**src/rtl/axi_lite_master_ctrl.sv**
```systemverilog
`default_nettype none
// ============================================================================
// Module      : axi_lite_master_ctrl
// Description : AXI4-Lite initiator. Converts a one-at-a-time command port
//               into single-beat AXI writes/reads and reports completion on
//               a one-cycle rsp_* pulse. One transaction outstanding at most.
//               Optional handshake watchdog: define AXI_MASTER_TIMEOUT_EN.
// Revision    : 1.0 - initial release
// ============================================================================
module axi_lite_master_ctrl #(
    parameter int ADDR_WIDTH     = 4,
    parameter int DATA_WIDTH     = 32,
    parameter int TIMEOUT_CYCLES = 64
) (
    input  logic                    ACLK,
    input  logic                    ARESETn,
    input  logic                    cmd_valid,
    output logic                    cmd_ready,
    input  logic                    cmd_write,
    input  logic [ADDR_WIDTH-1:0]   cmd_addr,
    input  logic [DATA_WIDTH-1:0]   cmd_wdata,
    input  logic [DATA_WIDTH/8-1:0] cmd_wstrb,
    output logic                    rsp_valid,
    output logic                    rsp_write,
    output logic [DATA_WIDTH-1:0]   rsp_rdata,
    output logic                    rsp_err,
    output logic                    busy,
    output logic [ADDR_WIDTH-1:0]   AWADDR,
    output logic                    AWVALID,
    input  logic                    AWREADY,
    output logic [DATA_WIDTH-1:0]   WDATA,
    output logic [DATA_WIDTH/8-1:0] WSTRB,
    output logic                    WVALID,
    input  logic                    WREADY,
    input  logic                    BVALID,
    output logic                    BREADY,
    output logic [ADDR_WIDTH-1:0]   ARADDR,
    output logic                    ARVALID,
    input  logic                    ARREADY,
    input  logic [DATA_WIDTH-1:0]   RDATA,
    input  logic                    RVALID,
    output logic                    RREADY
);

    typedef enum logic [2:0] {
        S_IDLE    = 3'd0,
        S_WR_AW_W = 3'd1,
        S_WR_B    = 3'd2,
        S_RD_AR   = 3'd3,
        S_RD_R    = 3'd4
    } state_t;

    state_t                  r_state,     w_state_nxt;
    logic                    r_cmd_ready, w_cmd_ready_nxt;
    logic                    r_awvalid,   w_awvalid_nxt;
    logic                    r_wvalid,    w_wvalid_nxt;
    logic                    r_bready,    w_bready_nxt;
    logic                    r_arvalid,   w_arvalid_nxt;
    logic                    r_rready,    w_rready_nxt;
    logic                    r_aw_done,   w_aw_done_nxt;
    logic                    r_w_done,    w_w_done_nxt;
    logic                    r_rsp_valid, w_rsp_valid_nxt;
    logic                    r_rsp_write, w_rsp_write_nxt;
    logic [DATA_WIDTH-1:0]   r_rsp_rdata, w_rsp_rdata_nxt;
    logic [ADDR_WIDTH-1:0]   r_awaddr,    w_awaddr_nxt;
    logic [DATA_WIDTH-1:0]   r_wdata,     w_wdata_nxt;
    logic [DATA_WIDTH/8-1:0] r_wstrb,     w_wstrb_nxt;
    logic [ADDR_WIDTH-1:0]   r_araddr,    w_araddr_nxt;

    // Channel handshakes, qualified by the registered VALID/READY we drive
    logic w_aw_hs, w_w_hs, w_b_hs, w_ar_hs, w_r_hs;
    assign w_aw_hs = r_awvalid & AWREADY;
    assign w_w_hs  = r_wvalid  & WREADY;
    assign w_b_hs  = BVALID    & r_bready;
    assign w_ar_hs = r_arvalid & ARREADY;
    assign w_r_hs  = RVALID    & r_rready;

`ifdef AXI_MASTER_TIMEOUT_EN
    localparam int                  c_WDOG_W    = $clog2(TIMEOUT_CYCLES + 1);
    localparam logic [c_WDOG_W-1:0] c_WDOG_LAST = c_WDOG_W'(TIMEOUT_CYCLES - 1);

    logic [c_WDOG_W-1:0] r_wdog, w_wdog_nxt;
    logic                r_rsp_err, w_rsp_err_nxt;
    logic                w_wdog_expired;

    // Current cycle is the TIMEOUT_CYCLES-th spent in this non-idle state
    assign w_wdog_expired = (r_state != S_IDLE) && (r_wdog == c_WDOG_LAST);
    assign rsp_err        = r_rsp_err;
`else
    localparam int c_unused_timeout = TIMEOUT_CYCLES;
    assign rsp_err = 1'b0;
`endif

    // Next-state and next-output logic; every output is registered
    always_comb begin
        w_state_nxt     = r_state;
        w_cmd_ready_nxt = r_cmd_ready;
        w_awvalid_nxt   = r_awvalid;
        w_wvalid_nxt    = r_wvalid;
        w_bready_nxt    = r_bready;
        w_arvalid_nxt   = r_arvalid;
        w_rready_nxt    = r_rready;
        w_aw_done_nxt   = r_aw_done;
        w_w_done_nxt    = r_w_done;
        w_rsp_valid_nxt = 1'b0;
        w_rsp_write_nxt = r_rsp_write;
        w_rsp_rdata_nxt = r_rsp_rdata;
        w_awaddr_nxt    = r_awaddr;
        w_wdata_nxt     = r_wdata;
        w_wstrb_nxt     = r_wstrb;
        w_araddr_nxt    = r_araddr;
`ifdef AXI_MASTER_TIMEOUT_EN
        w_rsp_err_nxt   = 1'b0;
        w_wdog_nxt      = '0;
`endif
        case (r_state)
            S_IDLE: begin
                w_cmd_ready_nxt = 1'b1;
                if (cmd_valid && r_cmd_ready) begin
                    w_cmd_ready_nxt = 1'b0;
                    if (cmd_write) begin
                        w_state_nxt   = S_WR_AW_W;
                        w_awaddr_nxt  = cmd_addr;
                        w_wdata_nxt   = cmd_wdata;
                        w_wstrb_nxt   = cmd_wstrb;
                        w_awvalid_nxt = 1'b1;
                        w_wvalid_nxt  = 1'b1;
                        w_aw_done_nxt = 1'b0;
                        w_w_done_nxt  = 1'b0;
                    end else begin
                        w_state_nxt   = S_RD_AR;
                        w_araddr_nxt  = cmd_addr;
                        w_arvalid_nxt = 1'b1;
                    end
                end
            end
            S_WR_AW_W: begin
                // AW and W retire independently; leave once both have
                if (w_aw_hs) begin
                    w_awvalid_nxt = 1'b0;
                    w_aw_done_nxt = 1'b1;
                end
                if (w_w_hs) begin
                    w_wvalid_nxt = 1'b0;
                    w_w_done_nxt = 1'b1;
                end
                if ((r_aw_done || w_aw_hs) && (r_w_done || w_w_hs)) begin
                    w_state_nxt  = S_WR_B;
                    w_bready_nxt = 1'b1;
                end
            end
            S_WR_B: begin
                if (w_b_hs) begin
                    w_bready_nxt    = 1'b0;
                    w_rsp_valid_nxt = 1'b1;
                    w_rsp_write_nxt = 1'b1;
                    w_cmd_ready_nxt = 1'b1;
                    w_state_nxt     = S_IDLE;
                end
            end
            S_RD_AR: begin
                if (w_ar_hs) begin
                    w_arvalid_nxt = 1'b0;
                    w_rready_nxt  = 1'b1;
                    w_state_nxt   = S_RD_R;
                end
            end
            S_RD_R: begin
                if (w_r_hs) begin
                    w_rready_nxt    = 1'b0;
                    w_rsp_rdata_nxt = RDATA;
                    w_rsp_valid_nxt = 1'b1;
                    w_rsp_write_nxt = 1'b0;
                    w_cmd_ready_nxt = 1'b1;
                    w_state_nxt     = S_IDLE;
                end
            end
            default: begin
                w_state_nxt = S_IDLE;
            end
        endcase
`ifdef AXI_MASTER_TIMEOUT_EN
        // A state change on the limit cycle means a handshake completed; it wins
        if (w_wdog_expired && (w_state_nxt == r_state)) begin
            w_awvalid_nxt   = 1'b0;
            w_wvalid_nxt    = 1'b0;
            w_bready_nxt    = 1'b0;
            w_arvalid_nxt   = 1'b0;
            w_rready_nxt    = 1'b0;
            w_rsp_valid_nxt = 1'b1;
            w_rsp_err_nxt   = 1'b1;
            w_rsp_write_nxt = (r_state == S_WR_AW_W) || (r_state == S_WR_B);
            w_cmd_ready_nxt = 1'b1;
            w_state_nxt     = S_IDLE;
        end
        if ((r_state != S_IDLE) && (w_state_nxt == r_state)) begin
            w_wdog_nxt = r_wdog + 1'b1;
        end
`endif
    end

    // State and output registers, cleared asynchronously
    always_ff @(posedge ACLK or negedge ARESETn) begin
        if (!ARESETn) begin
            r_state     <= S_IDLE;
            r_cmd_ready <= 1'b0;
            r_awvalid   <= 1'b0;
            r_wvalid    <= 1'b0;
            r_bready    <= 1'b0;
            r_arvalid   <= 1'b0;
            r_rready    <= 1'b0;
            r_aw_done   <= 1'b0;
            r_w_done    <= 1'b0;
            r_rsp_valid <= 1'b0;
            r_rsp_write <= 1'b0;
            r_rsp_rdata <= '0;
            r_awaddr    <= '0;
            r_wdata     <= '0;
            r_wstrb     <= '0;
            r_araddr    <= '0;
`ifdef AXI_MASTER_TIMEOUT_EN
            r_wdog      <= '0;
            r_rsp_err   <= 1'b0;
`endif
        end else begin
            r_state     <= w_state_nxt;
            r_cmd_ready <= w_cmd_ready_nxt;
            r_awvalid   <= w_awvalid_nxt;
            r_wvalid    <= w_wvalid_nxt;
            r_bready    <= w_bready_nxt;
            r_arvalid   <= w_arvalid_nxt;
            r_rready    <= w_rready_nxt;
            r_aw_done   <= w_aw_done_nxt;
            r_w_done    <= w_w_done_nxt;
            r_rsp_valid <= w_rsp_valid_nxt;
            r_rsp_write <= w_rsp_write_nxt;
            r_rsp_rdata <= w_rsp_rdata_nxt;
            r_awaddr    <= w_awaddr_nxt;
            r_wdata     <= w_wdata_nxt;
            r_wstrb     <= w_wstrb_nxt;
            r_araddr    <= w_araddr_nxt;
`ifdef AXI_MASTER_TIMEOUT_EN
            r_wdog      <= w_wdog_nxt;
            r_rsp_err   <= w_rsp_err_nxt;
`endif
        end
    end

    assign cmd_ready = r_cmd_ready;
    assign rsp_valid = r_rsp_valid;
    assign rsp_write = r_rsp_write;
    assign rsp_rdata = r_rsp_rdata;
    assign busy      = (r_state != S_IDLE);
    assign AWADDR    = r_awaddr;
    assign AWVALID   = r_awvalid;
    assign WDATA     = r_wdata;
    assign WSTRB     = r_wstrb;
    assign WVALID    = r_wvalid;
    assign BREADY    = r_bready;
    assign ARADDR    = r_araddr;
    assign ARVALID   = r_arvalid;
    assign RREADY    = r_rready;

endmodule
`default_nettype wire

```
**config.mk**
```make
export PLATFORM = ihp-sg13g2
export DESIGN_NAME = axi_lite_master_ctrl
export DESIGN_NICKNAME = d
export VERILOG_FILES = /design/src/rtl/axi_lite_master_ctrl.sv
export SDC_FILE = /design/constraint.sdc
export NUM_CORES = 1
export LEC_CHECK = 0
export BUFFER_PORTS_ARGS = -buffer_cell sg13g2_buf_2
export CAP_MARGIN = 15
export CORE_UTILIZATION = 52
export DETAILED_ROUTE_END_ITERATION = 16
export HOLD_SLACK_MARGIN = 0.06
export PLACE_DENSITY = 0.91
export SYNTH_ARGS = -nofsm -noshare
export SYNTH_HDL_FRONTEND = slang
export SYNTH_SLANG_ARGS = --single-unit
```
**constraint.sdc**
```tcl
create_clock -name ACLK -period 2.8 [get_ports ACLK]
set_input_delay 0.14 -clock ACLK [delete_from_list [all_inputs] [get_ports ACLK]]
set_output_delay 0.14 -clock ACLK [all_outputs]
set_load 0.02 [all_outputs]
```
==> impl_metrics.env, run 1 <==
export IMPL_tap_cell_count=0
export IMPL_grt_max_degree=17
export IMPL_yosysSeqAreaShare_pct=65.9
export IMPL_fp_dieArea_um2=21800
export IMPL_core_area_um2=12300
export IMPL_crit_slowest_cell="nor3_2"
export IMPL_path_clk_slew_ns=0.04
export IMPL_drive_gt1_share_pct=36.3
export IMPL_synth_largest_area_cell="dfrbpq_1"
export IMPL_synth_ff_type="dfrbpq_1"
export IMPL_cts_buffers=17
export IMPL_hpwlAfterDp_um=11300
export IMPL_metal2_length_um=9900
export IMPL_avgRoutedWirePerCell_um=33.4
export IMPL_num_vias=2971
export IMPL_fin_cells=521
export IMPL_yosys_top_cells_area="dfrbpq_1 66%, mux2_1 20%, buf_16 3.4%"
export IMPL_stdcell_area_um2=9700
export IMPL_rsz0062_at_grt="no"
export IMPL_grt_pass1_wl_um=25400
export IMPL_metal3_length_um=6950
export IMPL_num_rows=29
export IMPL_dpl_cell_count=420
export IMPL_clk_latency_ns=0.34
export IMPL_grt_total_usage_pct=10.9
export IMPL_worst_slack_ns=1.27
export IMPL_drt_iter0_markers=249
export IMPL_synth_top_cell_area_share_pct=65.9
export IMPL_yosysMostFrequentCell="dfrbpq_1"
export IMPL_via_per_inst=5.70
export IMPL_crit_fanout=8
export IMPL_io_pins=167
export IMPL_cp_arrival_ns=1.75
export IMPL_antenna_found_initial=0
export IMPL_ys_types=24
export IMPL_synth_comb_area_leader="multiplexers"
export IMPL_multi_input_area_um2=1910
export IMPL_cts_sinks=89
export IMPL_ant_nets=0
export IMPL_ir_worst_vdd_mv=4.19
export IMPL_hp_start="RVALID"
export IMPL_dr_pass1_iters=4
export IMPL_synthXorXnorAreaFrac_pct=0
export IMPL_place_ws_ns=1.30
export IMPL_synth_area_mux_share_pct=20.9
export IMPL_tns_ns=0
export IMPL_ys_seq_elements=89
export IMPL_grt_overflow=0
export IMPL_post_dp_cell_area_um2=8010
export IMPL_nFillCells=394
export IMPL_worstSetupStartpoint="r_state[2]"
export IMPL_htree_num_levels=4
export IMPL_setup_violations=0
export IMPL_cp_slowest_stage_delay_ns=0.26
export IMPL_drv_fanout=1
export IMPL_ys_top_cells_by_count="89 x dfrbpq_1, 72 x mux2_1, 12 x nand2_1, 8 x a21oi_1, 7 x inv_1"
export IMPL_synth_net_count=320
export IMPL_io_buffers=165
export IMPL_maxSlewHeadroom_pct=88.8
export IMPL_end_kind="flip-flop"
export IMPL_cts_tree="built"
export IMPL_crit_top_cell="buf_1"
export IMPL_yosys_warnings=1
export IMPL_cp_cell_sequence="nand3_1, nor3_2, buf_1, buf_1, mux2_1"
export IMPL_p_per_area_nw_per_um2=509
export IMPL_wl_metal4_um=524
export IMPL_rrSetupSlack_ns=1.27
export IMPL_wirelength_um=17400
export IMPL_synth_simple_area_share_pct=5.10
export IMPL_critPathRequiredTime_ns=3.02
export IMPL_antenna_cells=0
export IMPL_min_period_ns=1.53
export IMPL_drv_cap=0
export IMPL_gp_congestion=0.555
export IMPL_initial_core_util_pct=53.7
export IMPL_reg2reg_from="r_state[2]"
export IMPL_first_global_vias=3104
export IMPL_startpoint_type="flip-flop"
export IMPL_synth_compound_area_share_pct=2.74
export IMPL_synth_area_per_cell_um2=27.7
export IMPL_reg2reg_to="rsp_rdata[13]"
export IMPL_criticalPathCategory="reg2reg"
export IMPL_die_w_um=148
export IMPL_holdPathEnd="RREADY"
export IMPL_hp_class="in2reg"
export IMPL_p_leak_nw=270
export IMPL_regArea_um2=4360
export IMPL_final_util_pct=78.8
export IMPL_drc=0
export IMPL_die_h_um=148
export IMPL_worstMarginPinSlew_ns=0.281
export IMPL_postCtsSetupRepairBufs=0
export IMPL_syn_cell_area_um2=6620
export IMPL_holdPathStages=4
export IMPL_clockBufferDepth=2
export IMPL_hold_viol_final=0
export IMPL_status="complete, but fails checks"
export IMPL_slew_viol_final=0
export IMPL_ff2ff_path_depth=5
export IMPL_min_period_over_period_pct=54.8
export IMPL_max_freq_ghz=0.652
export IMPL_synth_cells=239
export IMPL_violations="fanout limit"
export IMPL_root_buffer="buf_4"
export IMPL_layout_nets=597
export IMPL_skew_ns=0.00414
export IMPL_area_growth_pct=46.6
[layer usage]
| layer | track usage [%] | share of wire, % | vias to the layer above |
|---|---|---|---|
| Metal1 | - | - | 1475 |
| Metal2 | 29.9 | 57 | 1414 |
| Metal3 | 15.4 | 40 | 82 |
| Metal4 | 0.275 | 3.0 | 0 |
| Metal5 | 0 | 0 | - |
[cell families (layout without fill, tap and decap cells)]
kind of cell / Yosys count / after routing
muxes: 76 / 76
DFF: 89 / 89
other: 1 / 1
AOI/OAI and AO/OA: 18 / 18
and+or+nand+nor: 36 / 36
buffers and inverters: 19 / 301
[worst max-delay path: cells and delay by family, from the launching register on]
kind,cells,cell delay [ns]
buffers and inverters,2,0.52
AND/OR/NAND/NOR,2,0.41
multiplexers,1,0.23
flip-flops,1,0.25
[cell usage in the layout, fill, tap and decap left out, types with 2 or more instances in the layout]
| master | netlist | final |
|---|---|---|
| dlygate4sd3_1 | 0 | 77 |
| dfrbpq_1 | 89 | 89 |
| o21ai_1 | 6 | 6 |
| nand2_1 | 12 | 12 |
| mux2_1 | 72 | 72 |
| nand3_1 | 6 | 6 |
| buf_8 | 1 | 16 |
| a21oi_1 | 8 | 8 |
| a221oi_1 | 2 | 2 |
| nor3_2 | 3 | 3 |
| a21o_1 | 2 | 2 |
| nand2b_1 | 3 | 3 |
| nor2b_1 | 5 | 5 |
| inv_1 | 7 | 14 |
| nand4_1 | 3 | 3 |
| buf_2 | 3 | 165 |
| mux2_2 | 4 | 4 |
| buf_1 | 2 | 28 |
[sequential cells by signal, indices dropped and copies added, names as in the netlist, 3 cells and up]
register / count
ARADDR: 4
r_state: 3
WDATA: 32
WSTRB: 4
AWADDR: 4
rsp_rdata: 32
[area by class of cell]
type | count | share of cell area (%)
Clock buffer | 17 | 4.04
Inverter | 7 | 0.393
Clock inverter | 7 | 0.393
Timing Repair Buffer | 270 | 30.5
Multi-Input combinational cell | 130 | 19.6
Sequential cell | 89 | 45.0
Tie cell | 1 | 0.0748
[per-stage QoR]
stage / hold slack, ns / total power [mW]
after floorplan: 0.237 / 3.51
after global placement: 0.281 / 4.02
after detailed placement: 0.287 / 4.07
after CTS: 0.0723 / 4.90
after global routing: 0.0762 / 5.14
final: 0.0890 / 4.94
[what timing repair did]
item                      in CTS  in global routing
hold buffers                  77                  0
hold endpoints to repair      87                  0
resized for setup              0                  0
[worst max-delay path by stage]
stage                    end  depth (start not counted)  slack, ns
6_report       rsp_rdata[13]                          5       1.27
5_1_grt        rsp_rdata[13]                          5       1.13
4_1_cts        rsp_rdata[15]                          5       1.29
3_5_place_dp   rsp_rdata[15]                          5       1.30
3_3_place_gp   rsp_rdata[20]                          5       1.39
2_1_floorplan      AWADDR[0]                          7       1.70
[report_power, final]
group / internal (mW) / total [mW] / switching [mW]
sequential: 2.51 / 2.73 / 0.222
clock: 0.438 / 0.762 / 0.324
combinational: 0.698 / 1.44 / 0.742
total: 3.65 / 4.94 / 1.29
Note: power is estimated with default switching activity, not from simulation.
==> run 2: changes to the inputs <==
- CORE_UTILIZATION: 52 -> 44
- PLACE_DENSITY: 0.91 -> 0.82
- clock period: 2.8 -> 1.3 ns (I/O delays scaled with it)
==> run 2 against run 1 <==
  * The run still ends with fanout limit unresolved
  * Cell count grew 1.5%
  * Global-route usage decreased by 2.0 points
  * Sequential cell count unchanged
  * Setup slack lost 1.2 ns
  * Clock-buffer cell count is the same
  * Sequential share of layout area down 0.53 points
  * Hold slack better by 0.046 ns
  * Maximum frequency increased by 29%
  * Sequential power is 110% higher
  * Final area up 1.2%
  * First-iteration DRC count shrank 27%
==> impl_metrics.env, run 2 (synthesis results as in run 1) <==
export IMPL_status="complete, but fails checks"
export IMPL_violations="fanout limit"
export IMPL_path_clk_slew_ns=0.04
export IMPL_p_leak_nw=405
export IMPL_endpoint="rsp_rdata[31]"
export IMPL_num_vias=2887
export IMPL_critPathRequiredTime_ns=1.51
export IMPL_crit_slowest_cell="dfrbpq_1"
export IMPL_min_period_ns=1.19
export IMPL_tap_cell_count=0
export IMPL_reg2reg_from="r_state[2]"
export IMPL_grt_overflow=0
export IMPL_cp_arrival_ns=1.41
export IMPL_rrSetupSlack_ns=0.11
export IMPL_fin_cells=529
export IMPL_io_pins=167
export IMPL_hp_class="in2reg"
export IMPL_slew_viol_final=0
export IMPL_num_rows=32
export IMPL_area_growth_pct=48.3
export IMPL_worstMarginPinSlew_ns=0.267
export IMPL_ctsResizeCount=0
export IMPL_ant_nets=0
export IMPL_grt_pass1_wl_um=24300
export IMPL_fp_dieArea_um2=24800
export IMPL_ff2ff_path_depth=5
export IMPL_core_area_um2=14700
export IMPL_clk_latency_ns=0.34
export IMPL_die_w_um=158
export IMPL_grt_max_degree=17
export IMPL_nFillCells=633
export IMPL_ir_worst_vdd_mv=25.0
export IMPL_gp_congestion=0.566
export IMPL_crit_buf_inv=2
export IMPL_stdcell_area_um2=9810
export IMPL_cp_depth=5
export IMPL_root_buffer="buf_4"
export IMPL_max_freq_ghz=0.839
export IMPL_hpwlAfterDp_um=11100
export IMPL_tns_ns=0
export IMPL_drive_gt1_share_pct=37.8
export IMPL_htree_num_levels=4
export IMPL_via_per_inst=5.46
export IMPL_cp_top_family="buffers and inverters"
export IMPL_end_kind="flip-flop"
export IMPL_wirelength_um=16200
export IMPL_drt_iter0_markers=183
export IMPL_rsz0062_at_grt="no"
export IMPL_antenna_found_initial=0
export IMPL_reg2reg_to="rsp_rdata[31]"
export IMPL_die_h_um=158
export IMPL_drv_fanout=1
export IMPL_criticalPathCategory="reg2reg"
export IMPL_io_buffers=165
export IMPL_post_dp_cell_area_um2=8090
export IMPL_maxSlewHeadroom_pct=89.4
export IMPL_min_period_over_period_pct=91.7
export IMPL_postCtsSetupRepairBufs=0
export IMPL_worstSetupStartpoint="r_state[2]"
export IMPL_dpl_cell_count=426
export IMPL_cp_slowest_stage_delay_ns=0.24
export IMPL_layout_cells_most_common_list="174 x buf_2, 89 x dfrbpq_1, 79 x dlygate4sd3_1, 72 x mux2_1, 23 x buf_1"
export IMPL_hold_viol_final=0
export IMPL_setup_violations=0
export IMPL_cts_tree="built"
export IMPL_dr_pass1_iters=4
export IMPL_skew_ns=0.00386
export IMPL_layout_nets=605
export IMPL_crit_fanout=8
export IMPL_final_common_cell="buf_2"
export IMPL_grt_total_usage_pct=8.94
export IMPL_drv_cap=0
export IMPL_startpoint_type="flip-flop"
export IMPL_holdWs_ns=0.135
export IMPL_initial_core_util_pct=44.9
export IMPL_first_global_vias=3174
export IMPL_cp_cell_sequence="nand3_1, nor3_2, buf_8, buf_1, mux2_1"
export IMPL_avgRoutedWirePerCell_um=30.6
export IMPL_antenna_cells=0
export IMPL_clockBufferDepth=2
export IMPL_p_per_area_nw_per_um2=1080
export IMPL_cts_buffers=17
export IMPL_drc=0
export IMPL_cts_sinks=89
[run 2: cell count changes in the layout (fill, tap and decap cells not counted)]
cell / previous run / this run
buf_8: 16 / 17
dlygate4sd3_1: 77 / 79
buf_1: 28 / 23
buf_4: 1 / 2
buf_2: 165 / 174
[run 2: worst min path at each step]
stage / startpoint / endpoint / slack [ns] / cells past startpoint
after floorplan: ARESETn / ARADDR[0] / 0.16 / 0
after global placement: cmd_wdata[11] / WDATA[11] / 0.25 / 2
after detailed placement: RDATA[20] / rsp_rdata[20] / 0.25 / 2
after CTS: cmd_valid / r_state[0] / 0.13 / 5
after global routing: cmd_valid / r_state[0] / 0.13 / 5
final: cmd_valid / r_state[0] / 0.13 / 5
[run 2: where the power goes]
part | switching (mW) | internal (mW) | total, mW
sequential | 0.452 | 5.41 | 5.86
clock | 0.702 | 0.944 | 1.65
combinational | 1.55 | 1.53 | 3.08
total | 2.71 | 7.88 | 10.6
[run 2: stage by stage]
step / util, % / power (mW) / setup WS, ns
after floorplan: - / 7.56 / 0.203
after global placement: 54.9 / 8.71 / 0.160
after detailed placement: 54.9 / 8.79 / 0.109
after CTS: 66.5 / 10.6 / 0.0968
after global routing: 66.5 / 11.0 / 0.0144
final: 66.5 / 10.6 / 0.109
[run 2: metal layers]
layer | wire, µm | share of wire (%) | global-route usage, % | vias to the layer above
Metal5 | 0 | 0 | 0 | -
Metal4 | 170 | 1.1 | 0 | 0
Metal3 | 6640 | 41 | 13.0 | 30
Metal2 | 9360 | 58 | 23.9 | 1375
Metal1 | - | - | - | 1482
[run 2: tightest hold or removal path: stages]
cell,delay [ns]
buf_2,0.06
nand2_1,0.05
buf_1,0.11
nand2b_1,0.09
a221oi_1,0.06
[run 2: what timing repair did]
item | in CTS | in global routing
endpoints found under the setup margin | 0 | 0
hold endpoints to repair | 90 | 0
hold buffers | 79 | 0
[run 2: area by class of cell]
| type | count | area, µm² | share of cell area, % |
|---|---|---|---|
| repair buffers | 278 | 3070 | 31.3 |
| multi-input cells | 130 | 1910 | 19.4 |
| flip-flops and latches | 89 | 4360 | 44.4 |
| clock buffers | 17 | 392 | 3.99 |
| tie cells | 1 | 7.26 | 0.0740 |
| clock inverters | 7 | 38.1 | 0.388 |
| inverters | 7 | 38.1 | 0.388 |
==> run 3: changes to the inputs <==
- CTS_BUF_LIST: unset -> sg13g2_buf_16
==> run 3 against run 2 <==
  * The flow still finishes with violations (fanout limit)
  * First-iteration DRC count is 2.7% lower
  * Total power is 11% higher
  * Sequential share of layout area shrank 1.3 points
  * Combinational power about the same
  * Sequential cell count is the same
  * Clock power is 67% higher
  * Critical path depth unchanged
  * Clock-buffer cell count is the same
  * Hold slack lost 0.051 ns
  * Critical path type unchanged
  * Largest power group unchanged
==> impl_metrics.env, run 3 (synthesis results as in run 1) <==
export IMPL_status="complete, but fails checks"
export IMPL_violations="fanout limit"
export IMPL_final_util_pct=68.6
export IMPL_grt_total_usage_pct=8.81
export IMPL_crit_buf_inv=2
export IMPL_crit_fanout=8
export IMPL_die_w_um=158
export IMPL_first_global_vias=3188
export IMPL_min_period_ns=1.18
export IMPL_initial_core_util_pct=44.9
export IMPL_area_growth_pct=52.8
export IMPL_intPower_mw=8.84
export IMPL_drc=0
export IMPL_antenna_cells=0
export IMPL_cp_cell_sequence="nand3_1, nor3_2, buf_8, buf_1, mux2_1"
export IMPL_grt_overflow=0
export IMPL_setup_violations=0
export IMPL_skew_ns=0.00821
export IMPL_htree_num_levels=4
export IMPL_end_kind="flip-flop"
export IMPL_drive_gt1_share_pct=38.2
export IMPL_power_frac_seq_pct=50.3
export IMPL_min_period_over_period_pct=90.7
export IMPL_hold_viol_final=0
export IMPL_clk_latency_ns=0.21
export IMPL_cts_buffers=17
export IMPL_clockBufferDepth=2
export IMPL_hp_class="in2reg"
export IMPL_hpwlAfterDp_um=11100
export IMPL_crit_slowest_cell="dfrbpq_1"
export IMPL_io_buffers=165
export IMPL_total_power_mw=11.7
export IMPL_path_clk_slew_ns=0.02
export IMPL_sw_frac_of_total_pct=24.4
export IMPL_fp_dieArea_um2=24800
export IMPL_wirelength_um=16000
export IMPL_power_frac_clock_pct=23.5
export IMPL_p_switching_mw=2.86
export IMPL_nFillCells=597
export IMPL_rsz0062_at_grt="no"
export IMPL_die_h_um=158
export IMPL_via_per_inst=5.45
export IMPL_tns_ns=0
export IMPL_layout_cells_most_common_list="174 x buf_2, 89 x dfrbpq_1, 74 x dlygate4sd3_1, 72 x mux2_1, 23 x buf_1"
export IMPL_num_vias=2856
export IMPL_avgRoutedWirePerCell_um=30.5
export IMPL_p_per_area_nw_per_um2=1160
export IMPL_worstMarginPinSlew_ns=0.262
export IMPL_max_freq_ghz=0.848
export IMPL_dr_pass1_iters=4
export IMPL_critPathRequiredTime_ns=1.39
export IMPL_cp_arrival_ns=1.27
export IMPL_ir_worst_vdd_mv=8.71
export IMPL_p_leak_nw=400
export IMPL_num_rows=32
export IMPL_grt_pass1_wl_um=24100
export IMPL_drv_fanout=1
export IMPL_cp_top_family="buffers and inverters"
export IMPL_ant_nets=0
export IMPL_core_area_um2=14700
export IMPL_antenna_found_initial=0
export IMPL_slew_viol_final=0
export IMPL_layout_nets=600
export IMPL_drv_cap=0
export IMPL_final_common_cell="buf_2"
export IMPL_criticalPathCategory="reg2reg"
export IMPL_tap_cell_count=0
export IMPL_p_comb_share_pct=26.2
export IMPL_gp_congestion=0.566
export IMPL_drt_iter0_markers=178
export IMPL_postCtsSetupRepairBufs=0
export IMPL_cts_sinks=89
export IMPL_io_pins=167
export IMPL_startpoint_type="flip-flop"
export IMPL_cts_tree="built"
export IMPL_maxSlewHeadroom_pct=89.5
export IMPL_grt_max_degree=17
export IMPL_root_buffer="buf_16"
export IMPL_cp_slowest_stage_delay_ns=0.24
run 3: cell types whose count changed in the layout (fill, tap and decap cells not counted), sizes merged:
cell / previous run / this run
dlygate4sd3: 79 / 74
run 3: routing by layer:
metal	vias up	routed length, µm	GRT usage (%)
Metal4	0	87	0
Metal1	1476	-	-
Metal5	-	0	0
Metal2	1358	9220	23.3
Metal3	22	6690	13.1
run 3: what timing repair did:
item                      4_1_cts  5_1_grt
hold buffers                   74        0
resized for setup               0        0
hold endpoints to repair       76        0
run 3: path summary, 6_finish.rpt:
kind,startpoint,end,slack (ns),depth (start not counted)
worst max-delay path,r_state[2],rsp_rdata[31],0.12,5
worst min-delay path,ARREADY,r_state[2],0.08,3
worst max register to register,r_state[2],rsp_rdata[31],0.12,5
worst min register to register,r_aw_done,r_aw_done,0.31,2
max in group asynchronous,ARESETn,WDATA[24],0.73,3
min in group asynchronous,ARESETn,WDATA[12],0.09,1
run 3: through the flow:
stage / hold slack (ns) / instances / instance area [µm²] / worst slack (ns)
finish: 0.0838 / 524 / 10100 / 0.121
global route: 0.0844 / 524 / 10100 / 0.0257
CTS: 0.0621 / 524 / 10100 / 0.108
detailed placement: 0.255 / 426 / 8090 / 0.109
global placement: 0.254 / 426 / 8090 / 0.160
floorplan: 0.162 / 239 / 6620 / 0.203
run 3: layout make-up:
class                      count  area (µm²)  area share [%]
clock buffer                  17         771            7.63
sequential                    89        4360            43.1
timing repair buffer         273        2990            29.6
clock inverter                 7        38.1           0.377
inverter                       7        38.1           0.377
multi-input combinational    130        1910            18.8
tie                            1        7.26          0.0718
run 3: worst reg2reg max path: stages, from the launching register on:
cell	delay, ns
dfrbpq_1	0.24
nand3_1	0.15
nor3_2	0.13
buf_8	0.12
buf_1	0.20
mux2_1	0.22
run 3: power groups by stage:
| stage | sequential, mW | combinational, mW | clock, mW |
|---|---|---|---|
| floorplan | 6.45 | 1.11 | 0 |
| global placement | 5.84 | 2.86 | 0 |
| detailed placement | 5.87 | 2.91 | 0 |
| CTS | 5.86 | 3.06 | 2.78 |
| global route | 5.99 | 3.29 | 2.88 |
| finish | 5.88 | 3.07 | 2.75 |
